## src/rtl/mux_arb_pkg.sv

```systemverilog
// rtl/mux_arb_pkg.sv - shared constants and state encoding for the mux channel arbiter
package mux_arb_pkg;
  localparam int NUM_REQ = 4;
  localparam int SEL_W   = 2;

  typedef enum logic [1:0] {
    IDLE  = 2'd0,
    GRANT = 2'd1,
    GAP   = 2'd2
  } arb_state_t;
endpackage

```

## src/rtl/mux_channel_arbiter_rr_pick4.sv

```systemverilog
// rtl/mux_channel_arbiter_rr_pick4.sv - priority-from-pointer pick among 4 requesters
module rr_pick4
  import mux_arb_pkg::*;
(
  input  logic [NUM_REQ-1:0] req,
  input  logic [SEL_W-1:0]   ptr,
  output logic [SEL_W-1:0]   idx,
  output logic               found
);

  // Scan farthest offset first so the closest set request to ptr wins.
  always_comb begin
    idx   = ptr;
    found = 1'b0;
    for (int k = NUM_REQ - 1; k >= 0; k--) begin
      if (req[ptr + SEL_W'(k)]) begin
        idx   = ptr + SEL_W'(k);
        found = 1'b1;
      end
    end
  end

endmodule

```

## src/rtl/mux_channel_arbiter.sv

```systemverilog
// rtl/mux_channel_arbiter.sv - round-robin owner scheduler for a shared 4:1 mux / 1:4 demux channel
module mux_channel_arbiter
  import mux_arb_pkg::*;
#(
  parameter int MAX_BURST  = 8,
  parameter int GAP_CYCLES = 1
) (
  input  logic               clk,
  input  logic               reset,
  input  logic               enable,
  input  logic [NUM_REQ-1:0] req,
  output logic [NUM_REQ-1:0] gnt,
  output logic [SEL_W-1:0]   sel,
  output logic               sel_valid,
  output logic               busy
);

  localparam logic [7:0] BURST_LIM = 8'(MAX_BURST);
  localparam logic [3:0] GAP_LOAD  = 4'(GAP_CYCLES);

  arb_state_t         r_state;
  logic [NUM_REQ-1:0] r_gnt;
  logic [SEL_W-1:0]   r_sel;
  logic               r_sel_valid;
  logic               r_busy;
  logic [7:0]         r_burst_cnt;
  logic [3:0]         r_gap_cnt;
  logic [SEL_W-1:0]   r_ptr;

  logic [SEL_W-1:0]   w_pick_idx;
  logic               w_pick_found;
  logic [NUM_REQ-1:0] w_pick_onehot;
  logic               w_release;

  rr_pick4 u_pick (
    .req   (req),
    .ptr   (r_ptr),
    .idx   (w_pick_idx),
    .found (w_pick_found)
  );

  assign w_pick_onehot = {{(NUM_REQ-1){1'b0}}, 1'b1} << w_pick_idx;
  // r_sel doubles as the owner index while a grant is active.
  assign w_release     = !req[r_sel] || (r_burst_cnt == BURST_LIM);

  always_ff @(posedge clk) begin
    if (!reset) begin
      r_state     <= IDLE;
      r_gnt       <= '0;
      r_sel       <= '0;
      r_sel_valid <= 1'b0;
      r_busy      <= 1'b0;
      r_burst_cnt <= '0;
      r_gap_cnt   <= '0;
      r_ptr       <= '0;
    end else begin
      case (r_state)
        IDLE: begin
          if (enable && w_pick_found) begin
            r_state     <= GRANT;
            r_gnt       <= w_pick_onehot;
            r_sel       <= w_pick_idx;
            r_sel_valid <= 1'b1;
            r_busy      <= 1'b1;
            r_burst_cnt <= 8'd1;
          end
        end
        GRANT: begin
          if (w_release) begin
            r_gnt       <= '0;
            r_sel_valid <= 1'b0;
            r_ptr       <= r_sel + SEL_W'(1);
            r_burst_cnt <= '0;
            if (GAP_LOAD != 4'd0) begin
              r_state   <= GAP;
              r_gap_cnt <= GAP_LOAD;
            end else begin
              r_state   <= IDLE;
              r_busy    <= 1'b0;
            end
          end else begin
            r_burst_cnt <= r_burst_cnt + 8'd1;
          end
        end
        GAP: begin
          if (r_gap_cnt <= 4'd1) begin
            r_state   <= IDLE;
            r_busy    <= 1'b0;
            r_gap_cnt <= '0;
          end else begin
            r_gap_cnt <= r_gap_cnt - 4'd1;
          end
        end
        default: r_state <= IDLE;
      endcase
    end
  end

  assign gnt       = r_gnt;
  assign sel       = r_sel;
  assign sel_valid = r_sel_valid;
  assign busy      = r_busy;

endmodule

```

## config.mk

```make
export PLATFORM = asap7
export DESIGN_NAME = mux_channel_arbiter
export DESIGN_NICKNAME = d
export VERILOG_FILES = /design/src/rtl/mux_arb_pkg.sv /design/src/rtl/mux_channel_arbiter_rr_pick4.sv /design/src/rtl/mux_channel_arbiter.sv
export SDC_FILE = /design/constraint.sdc
export NUM_CORES = 1
export LEC_CHECK = 0
export BUFFER_PORTS_ARGS = -buffer_cell BUFx4_ASAP7_75t_R
export CORE_UTILIZATION = 60
export CORNER = BC
export DETAILED_ROUTE_END_ITERATION = 10
export PLACE_DENSITY = 0.82
export SKIP_CTS_REPAIR_TIMING = 1
export SLEW_MARGIN = 10
export SYNTH_ARGS = -nofsm -noshare
export SYNTH_HDL_FRONTEND = slang
export SYNTH_SLANG_ARGS = --single-unit
```

## constraint.sdc

```tcl
# times in ps, capacitances in fF
create_clock -name clk -period 470 [get_ports clk]
set_clock_uncertainty 15 [all_clocks]
set_input_delay 94 -clock clk [delete_from_list [all_inputs] [get_ports clk]]
set_output_delay 94 -clock clk [all_outputs]
set_load 1 [all_outputs]
```

## After elaboration in Yosys (flattened, before gate mapping)

Cells that the tools add are included.

| storage, ports and cells | value |
|---|---|
| register bits | 24 |
| input port bits | 7 |
| output and inout port bits | 8 |
| logic and storage cells | 77 |

| operators by class | value |
|---|---|
| $add $sub $neg | 6 |
| magnitude comparators | 6 |
| eq/ne operators | 6 |
| shift operators | 1 |
| multiplexer cells | 36 |
| reductions and logical operators | 14 |

Operator list:

| operator | count |
|---|---|
| 4-bit 2-to-1 mux | 4 |
| 8-bit 2-to-1 mux | 2 |
| 4-bit one-hot mux with 2 select lines | 2 |
| 8-bit one-hot mux with 2 select lines | 1 |
| 2-bit by 3-bit less-than comparator with 1-bit output (second input constant) | 5 |
| 2-bit 2-to-1 mux | 7 |
| 1-bit 2-to-1 mux | 12 |
| 1-bit binary-select mux with 2-bit select | 5 |
| 3-bit AND reduction | 3 |
| 8-bit by 1-bit adder with 8-bit output (second input constant) | 1 |
| 8-bit by 4-bit == test with 1-bit output (second input constant) | 1 |
| 2-bit AND reduction | 4 |
| 2-bit != test (second input constant) | 3 |
| 2-bit one-hot mux with 3 select lines | 1 |
| 2-bit nonzero test | 3 |
| 2-bit by 1-bit adder with 2-bit output (second input constant) | 2 |
| 2-bit adder (second input constant) | 2 |
| 4-bit by 1-bit <= comparator with 1-bit output (second input constant) | 1 |
| 1-bit one-hot mux with 2 select lines | 2 |
| 1-bit by 2-bit left shift with 4-bit output (first input constant) | 1 |
| 4-bit by 1-bit subtractor with 4-bit output (second input constant) | 1 |
| 2-bit by 1-bit == test with 1-bit output (second input constant) | 1 |
| 2-bit == test (second input constant) | 1 |
| 2-bit zero test | 1 |
| other kinds (3) | 3 |

## Longest topological paths before layout

Gate-level depths: netlist (run 1).

| logic depth | value |
|---|---|
| word-level depth | 10 |
| depth in mapped cells | 6 |
| mapped depth without buffers | 5 |

## By module

Synthesis (run 1) repeated with hierarchy kept, for this count alone.

| second synthesis, totals | value |
|---|---|
| cell total of the unflattened synthesis | 155 |
| area total of the unflattened synthesis | 19.639 µm² |

By module, submodules not included:

| module | instances | cells each | area an instance (µm²) | seq. area each (µm²) |
|---|---|---|---|---|
| mux_channel_arbiter | 1 | 137 | 17.802 | 6.998 |
| rr_pick4 | 1 | 18 | 1.837 | 0.000 |

## Least setup slack after synthesis (run 1)

OpenSTA, ideal clock, no wires.

| timing path | value |
|---|---|
| kind | input to register |
| start point | input req[0] |
| end point | register r_burst_cnt[1] |
| setup time | 15.1 ps |
| arrival time | 199.3 ps |
| required time | 439.9 ps |
| setup slack | 240.6 ps |
| stages | 5 |
| buffers on the path | 0 |
| path through | OR4x1 > AO21x1 > NAND2x1 > AO22x1 > OA21x2 |

| between the ends | value |
|---|---|
| word-level cells in the longest chain between the ends | 9 |
| elaborated cells on any way between the ends | 21 |
| classes of those cells | eq/ne: 1; mux: 16; reduce/logical: 4 |

RTL lines:

| what | RTL line | RTL |
|---|---|---|
| from (decl) | mux_channel_arbiter.sv:11 | `input logic [NUM_REQ-1:0] req,` |
| 1-bit binary-select mux with 2-bit select | mux_channel_arbiter_rr_pick4.sv:16 | `if (req[ptr + SEL_W'(k)]) begin` |
| 1-bit 2-to-1 mux (implied by the code) | mux_channel_arbiter_rr_pick4.sv:16 |  |
| 1-bit 2-to-1 mux (4 in series) | mux_channel_arbiter_rr_pick4.sv:16 |  |
| 1-bit logical AND | mux_channel_arbiter.sv:59 | `if (enable && w_pick_found) begin` |
| 2-bit != test (no source line) | -- |  |
| 2-bit AND reduction (no source line) | -- |  |
| to (signal assigned) | mux_channel_arbiter.sv:82 | `r_burst_cnt <= r_burst_cnt + 8'd1;` |
| to (decl) | mux_channel_arbiter.sv:26 | `logic [7:0] r_burst_cnt;` |

Parallel ways exist; a longest one is shown, timed or not. The select of a mux whose other input is x is not followed.
A chain may end at the register's enable or synchronous reset.

## Final worst setup path (run 1)

| timing path | value |
|---|---|
| start point | register r_sel[0] (netlist: sel[0]) |
| end point | output sel[0] |

RTL lines:

| what | RTL line | RTL |
|---|---|---|
| from (decl) | mux_channel_arbiter.sv:23 | `logic [SEL_W-1:0] r_sel;` |
| from (signal assigned) | mux_channel_arbiter.sv:62 | `r_sel <= w_pick_idx;` |
| to (decl) | mux_channel_arbiter.sv:13 | `output logic [SEL_W-1:0] sel,` |

No word-level cell between the ends.

==> flow_summary.json, run 1 <==
{
  "status": "completed",
  "place_ws_ps": 211.0,
  "path_cells": "INVx2, BUFx4",
  "irDropWorstVdd_mv": 4.020,
  "p_per_area_mw_per_mm2": 7470,
  "synth_cell_types": 31,
  "place_area_sq_um": 21.62,
  "drt-m2-wl_um": 124,
  "grt_first_pass_wirelength_um": 535,
  "power.total_mw": 0.1640,
  "setup_tns_ps": 0,
  "insertion_delay_ps": 37,
  "num_rows": 20,
  "crit_path_end_kind": "primary output",
  "syn_nets": 162,
  "root_buffer": "BUFx2",
  "critPathMaxFanout": 5,
  "clock_power_share_pct": 23.0,
  "seqPwrFrac_pct": 53.6,
  "post-route-min-period_ps": 235.9,
  "wire_per_inst_um": 1.517,
  "cts_num_sinks": 24,
  "fmaxAchievable_mhz": 4239,
  "power_frac_comb_pct": 23.4,
  "detail-route-antenna-nets": 0,
  "ios": 15,
  "postLayoutCoreUtil_pct": 72.40,
  "dieArea_sq_um": 59.04,
  "vias": 1369,
  "p_leak_nw": 13.77,
  "slew_violations": 0,
  "nNetsFinal": 177,
  "layout-drive-gt1-share_pct": 34.91,
  "clk_pin_slew_worst_paths_ps": 30,
  "critical_path_class": "reg -> out",
  "diodes": 0,
  "hold_class": "reg -> reg",
  "syn-mean-instance-area_sq_um": 0.1251,
  "grt_max_degree": 19,
  "drcViolationCount": 0,
  "period_share_pct": 50.19,
  "tightest_slew_ps": 78.35,
  "synth_comb_area_leader": "simple AND/OR/NAND/NOR gates",
  "grt_pass1_vias": 1262,
  "fp.dieW_um": 7.684,
  "synth-compound-area-share_pct": 21.65,
  "cp_slowest_stage_delay_ps": 54,
  "yosys.area_share.simple_pct": 30.15,
  "netlist_instances": 155,
  "max_cap_viol_count": 0,
  "syn_area_sq_um": 19.39,
  "p_int_mw": 0.1169,
  "wl_m4_um": 23,
  "cp_top_family": "flip-flops",
  "rsz0062_at_grt": "no",
  "drtIter0Drc": 38,
  "ys_seq_area_share_pct": 36.09,
  "io_buffers": 14,
  "die_y_um": 7.684,
  "ys_warn_count": 1,
  "dp_hpwl_um": 238.8,
  "yosys.area_share.xor_xnor_pct": 4.962,
  "final_area_sq_um": 21.96,
  "startpoint_type": "flip-flop",
  "via_per_inst": 6.550,
  "top_layer": "M5",
  "start_util_pct": 63.94,
  "sw_frac_of_total_pct": 28.69,
  "h-tree-depth": 1,
  "finalHoldViolCount": 0,
  "synth_top_flop_cell": "DFFHQNx1",
  "gr-total-overflow": 0,
  "fin_ws_ps": 234.1,
  "crit_arrival_ps": 127,
  "power_switching_mw": 0.04707,
  "slew_headroom_pct": 75.52,
  "synth-seq-cells": 24,
  "area_growth_pct": 13.24,
  "routed_wirelength_um": 317,
  "core_area_sq_um": 30.33,
  "synth_adder_area_share_pct": 0,
  "tritoncts": "built",
  "cpMaxStageDelayCell": "DFFHQNx1",
  "required_ps": 361,
  "setup_violations": 0,
  "cp.buffers_inverters": 2,
  "dr.pass1.iters": 3,
  "cts_buffer_depth": 2,
  "cts_buffers": 3,
  "grt.total_usage_pct": 6.981,
  "synthArstFlopShare_pct": 0,
  "wl_m3_um": 158,
  "place.gp.congestion": 0.4955
}
## cell type report
cell class                      count  area (sq um)
Sequential cell                    24         6.998
Tap cell                           40         1.166
Timing Repair Buffer               14         1.429
Fill cell                         151         8.369
Clock buffer                        4        0.3353
Multi-Input combinational cell    104         11.01
Inverter                           23         1.021
## per-stage QoR
step	hold slack, ps	cells
finish	29.39	209
global placement	28.11	205
global route	31.23	209
floorplan	29.90	155
detailed placement	28.40	205
CTS	29.64	209
## synth_stat cells (2+ instances only)
library cell / instances / area share, %
OA21x2: 9 / 4.7
OR4x1: 3 / 1.6
INVx1: 22 / 5.0
AND4x1: 3 / 1.6
AND2x2: 13 / 5.9
AND3x1: 13 / 5.9
OA211x2: 4 / 2.4
XNOR2x2: 5 / 4.1
OR3x1: 5 / 2.3
AO221x1: 2 / 1.5
AOI21x1: 2 / 1.2
NOR2x1: 6 / 2.7
AO21x1: 10 / 4.5
NAND2x1: 11 / 5.0
AO32x1: 4 / 2.4
BUFx2: 3 / 1.1
DFFHQNx1: 24 / 36
AND4x2: 2 / 1.2
AO211x2: 2 / 2.4
## state kept, by name, summed over array words and instances (netlist names)
name,cells
busy,1
gnt,4
r_burst_cnt,8
r_gap_cnt,4
r_ptr,2
r_state,2
sel,2
sel_valid,1
## layout by cell type, fill, tap and decap left out, types with 6 or more instances in the layout
master and instances:
AND3x1 13, AO21x1 10, AND2x2 13, INVx1 22, DFFHQNx1 24, NAND2x1 11, OA21x2 9, BUFx4 14
NOR2x1 6
## tightest hold or removal path, cell delays in order (launching register included)
cell	delay, ps
DFFHQNx1	38
INVx1	6
AO32x1	14
## worst paths after layout
| check | from | to | slack [ps] | cells after the start |
|---|---|---|---|---|
| worst max-delay path | sel[0]$_SDFFE_PN0P_ | sel[0] | 234 | 2 |
| worst min-delay path | gnt[2]$_SDFFE_PN0P_ | gnt[2]$_SDFFE_PN0P_ | 29 | 2 |
| worst max register to register | r_state[1]$_SDFFE_PN0P_ | gnt[0]$_SDFFE_PN0P_ | 255 | 4 |
| worst min register to register | gnt[2]$_SDFFE_PN0P_ | gnt[2]$_SDFFE_PN0P_ | 29 | 2 |
## per-layer routing
layer  global-route usage [%]  vias up
M2                      14.96      729
M1                          -      563
M7                          0        -
M6                          0        0
M4                      1.979       10
M3                      13.93       67
M5                      3.247        0
## power groups by stage
stage          clock [mW]  combinational [mW]  sequential [mW]
3_3_place_gp            0              0.0378           0.0909
6_report           0.0377              0.0384           0.0880
4_1_cts            0.0378              0.0383           0.0880
2_1_floorplan           0              0.0300           0.0900
3_5_place_dp            0              0.0382           0.0910
5_1_grt            0.0396              0.0399           0.0884
## cell families after synthesis
kind of cell,Yosys count
AOI/OAI and AO/OA,36
xor gates and xnor gates,6
buffers and inverters,27
DFF,24
and+or+nand+nor,62
(Power assumes the default switching activity.)
==> inputs of run 2 (changes only) <==
--- a/config.mk
+++ b/config.mk
@@ -5,11 +5,12 @@
 export SDC_FILE = /design/constraint.sdc
 export NUM_CORES = 1
 export LEC_CHECK = 0
+export ABC_AREA = 1
 export BUFFER_PORTS_ARGS = -buffer_cell BUFx4_ASAP7_75t_R
 export CORE_UTILIZATION = 60
 export CORNER = BC
 export DETAILED_ROUTE_END_ITERATION = 10
-export PLACE_DENSITY = 0.82
+export PLACE_DENSITY = 0.81
 export SKIP_CTS_REPAIR_TIMING = 1
 export SLEW_MARGIN = 10
 export SYNTH_ARGS = -nofsm -noshare
==> constraint.sdc (replaced) <==
# times in ps, capacitances in fF
create_clock -name clk -period 230 [get_ports clk]
set_clock_uncertainty 15 [all_clocks]
set_input_delay 46 -clock clk [delete_from_list [all_inputs] [get_ports clk]]
set_output_delay 46 -clock clk [all_outputs]
set_load 1 [all_outputs]
==> run 2 against run 1 <==
Final area up 36%. Highest routed layer unchanged. Sequential cell count unchanged. Clock power up 110%. Routed wire length up 27%. Non-clock buffer count up 8. Synthesized cell count up 43%. Largest power group is now combinational logic. Cell count up 40%. Via count up 27%. Clock-buffer cell count unchanged. Sequential share of layout area down 8.4 points. Critical endpoint is now sel[1]$_SDFFE_PN0P_. Worst setup slack worse by 230 ps.
==> flow_summary.json, run 2 <==
{
  "status": "completed",
  "min_path_cells": 2,
  "post-route-min-period_ps": 222.0,
  "fp.dieW_um": 8.633,
  "area_growth_pct": 12.76,
  "ys_seq_area_share_pct": 26.50,
  "root_buffer": "BUFx2",
  "start_util_pct": 61.85,
  "vias": 1736,
  "dp_hpwl_um": 329.9,
  "clock_power_share_pct": 14.9,
  "grt_max_degree": 14,
  "grt_util_m2_pct": 16.52,
  "diodes": 0,
  "period_share_pct": 96.54,
  "ys_warn_count": 1,
  "netlist_instances": 222,
  "hold_end": "r_gap_cnt[2]$_SDFFE_PN0P_",
  "fillers": 250,
  "insertion_delay_ps": 37,
  "tightest_slew_ps": 60.03,
  "power_switching_mw": 0.2167,
  "largest-register": "r_burst_cnt",
  "place.gp.congestion": 0.5098,
  "layout-drive-gt1-share_pct": 29.10,
  "setup_violations": 0,
  "die_y_um": 8.633,
  "core_area_sq_um": 42.69,
  "synth_top_flop_cell": "DFFHQNx1",
  "cts_num_sinks": 24,
  "hold_class": "in -> reg",
  "routed_wirelength_um": 404,
  "crit_path_end_kind": "flip-flop",
  "drt-m2-wl_um": 163,
  "dieArea_sq_um": 74.53,
  "fin_ws_ps": 7.962,
  "dr.pass1.iters": 2,
  "yosysMostFrequentCell": "INVx1",
  "h-tree-depth": 1,
  "finalHoldViolCount": 0,
  "synth_area_leader_cell": "DFFHQNx1",
  "power.total_mw": 0.5229,
  "required_ps": 246,
  "detail-route-antenna-nets": 0,
  "power_frac_comb_pct": 47.5,
  "synthArstFlopShare_pct": 0,
  "seqPwrFrac_pct": 37.5,
  "sw_frac_of_total_pct": 41.44,
  "gr-total-overflow": 0,
  "syn_nets": 229,
  "io_buffers": 14,
  "p_per_area_mw_per_mm2": 17560,
  "via_per_inst": 5.945,
  "tritoncts": "built",
  "rrSetupSlack_ps": 8,
  "grt.m4_usage_pct": 1.688,
  "grt_pass1_vias": 1683,
  "critical_path_class": "reg -> reg",
  "synth_top_cell_area_share_pct": 26.50,
  "wl_m3_um": 201,
  "syn_area_sq_um": 26.40,
  "setup_tns_ps": 0,
  "rr_startpoint": "r_ptr[0]$_SDFFE_PN0P_",
  "m3_usage_pct": 14.01,
  "top_usage_layer": "M2",
  "slew_violations": 0,
  "drtIter0Drc": 28,
  "synth-seq-cells": 24,
  "dp_cells": 287,
  "largest_reg_flops": 8,
  "startpoint_type": "flip-flop",
  "place_ws_ps": 6.699,
  "rsz0062_at_grt": "no",
  "synth_cell_types": 28,
  "p_int_mw": 0.3062,
  "synthTopCellsByArea": "DFFHQNx1 27%, OAI21x1 12%, NAND2x1 9.6%",
  "layout_commonest_cell": "INVx1",
  "p_leak_nw": 18.71,
  "clk_pin_slew_worst_paths_ps": 31,
  "nNetsFinal": 252,
  "postLayoutCoreUtil_pct": 69.74,
  "synth_common_cells": "31 x INVx1, 29 x NAND2x1, 28 x OAI21x1",
  "final_cell_mix": "31 x INVx1, 29 x NAND2x1, 28 x OAI21x1, 24 x NOR2x1, 24 x DFFHQNx1",
  "reg2reg_depth": 11,
  "slew_headroom_pct": 81.24,
  "max_cap_viol_count": 0,
  "worstHoldStart": "reset",
  "grt.total_usage_pct": 7.065,
  "fmaxAchievable_mhz": 4504,
  "multi_input_area_sq_um": 16.88,
  "wl_m4_um": 29,
  "num_rows": 24,
  "final_cell_count_no_fill": 292,
  "crit_arrival_ps": 238,
  "ff_latch_area_sq_um": 6.998,
  "drcViolationCount": 0,
  "cts_buffer_depth": 2,
  "r2r_end": "sel[1]$_SDFFE_PN0P_",
  "irDropWorstVdd_mv": 3.328,
  "syn-mean-instance-area_sq_um": 0.1189,
  "ios": 15,
  "grt_first_pass_wirelength_um": 707,
  "cts_buffers": 3,
  "critPathMaxFanout": 11,
  "wire_per_inst_um": 1.384
}
## run 2: cell count changes in the layout (fill, tap and decap cells not counted), moves of 6 or more
cell and delta:
OAI21x1 +27, NAND2x1 +18, NOR2x1 +18, AOI21x1 +17, INVx1 +9, AO21x1 -8
AND3x1 -7, NOR2x2 +7, BUFx3 +6, XOR2x2 +6
## run 2: area by class of cell
| class | instances | area share (%) |
|---|---|---|
| tap | 48 | 4.701 |
| sequential | 24 | 23.51 |
| timing repair buffer | 22 | 7.542 |
| clock buffer | 4 | 1.126 |
| inverter | 38 | 6.415 |
| multi-input combinational | 156 | 56.71 |
## run 2: power groups by stage
stage / Clock [mW] / Combinational [mW] / Sequential (mW)
final: 0.0780 / 0.249 / 0.196
after global routing: 0.0840 / 0.259 / 0.198
after CTS: 0.0802 / 0.246 / 0.196
after detailed placement: 0 / 0.245 / 0.203
after global placement: 0 / 0.244 / 0.202
after floorplan: 0 / 0.212 / 0.199
## run 2: kinds of logic (layout without fill, tap and decap cells)
| logic type | count (synthesis) | in the layout | synth area share, % |
|---|---|---|---|
| compound gates | 60 | 60 | 26.34 |
| simple gates | 89 | 89 | 33.35 |
| buf+inv | 42 | 64 | 9.553 |
| xor+xnor | 7 | 7 | 4.252 |
| flops | 24 | 24 | 26.50 |
## run 2: worst max path at each step
stage | cells after the start | end | slack (ps) | start
5_1_grt | 9 | gnt[2]$_SDFFE_PN0P_ | 0.9 | sel[0]$_SDFFE_PN0P_
6_report | 11 | sel[1]$_SDFFE_PN0P_ | 8 | r_ptr[0]$_SDFFE_PN0P_
3_3_place_gp | 10 | gnt[2]$_SDFFE_PN0P_ | 11 | r_ptr[0]$_SDFFE_PN0P_
4_1_cts | 11 | sel[1]$_SDFFE_PN0P_ | 8 | r_ptr[0]$_SDFFE_PN0P_
3_5_place_dp | 11 | sel[1]$_SDFFE_PN0P_ | 7 | r_ptr[0]$_SDFFE_PN0P_
2_1_floorplan | 10 | sel[1]$_SDFFE_PN0P_ | 21 | r_ptr[0]$_SDFFE_PN0P_
## run 2: per-layer routing
| metal | vias up | part of all wire, % |
|---|---|---|
| M7 | - | 0 |
| M6 | 0 | 0 |
| M5 | 0 | 2.5 |
| M4 | 11 | 7.2 |
| M3 | 68 | 50 |
| M2 | 911 | 40 |
| M1 | 746 | - |
## run 2: stage by stage
| stage | area (sq um) | hold WS [ps] |
|---|---|---|
| 6_report | 29.77 | 18.21 |
| 5_1_grt | 29.77 | 16.89 |
| 4_1_cts | 29.61 | 16.41 |
| 3_5_place_dp | 29.28 | 18.92 |
| 3_3_place_gp | 29.28 | 18.06 |
| 2_1_floorplan | 26.40 | 17.46 |
## run 2: worst max-delay path, cell delays in order (launching register included)
cell	delay, ps
DFFHQNx1	42
BUFx6f	21
INVx4	14
NAND2x1	13
NAND2x2	14
NOR2x2	15
INVx3	10
NOR2x1	10
AOI21x1	16
NAND2x2	13
AND2x2	21
NOR2x2	7
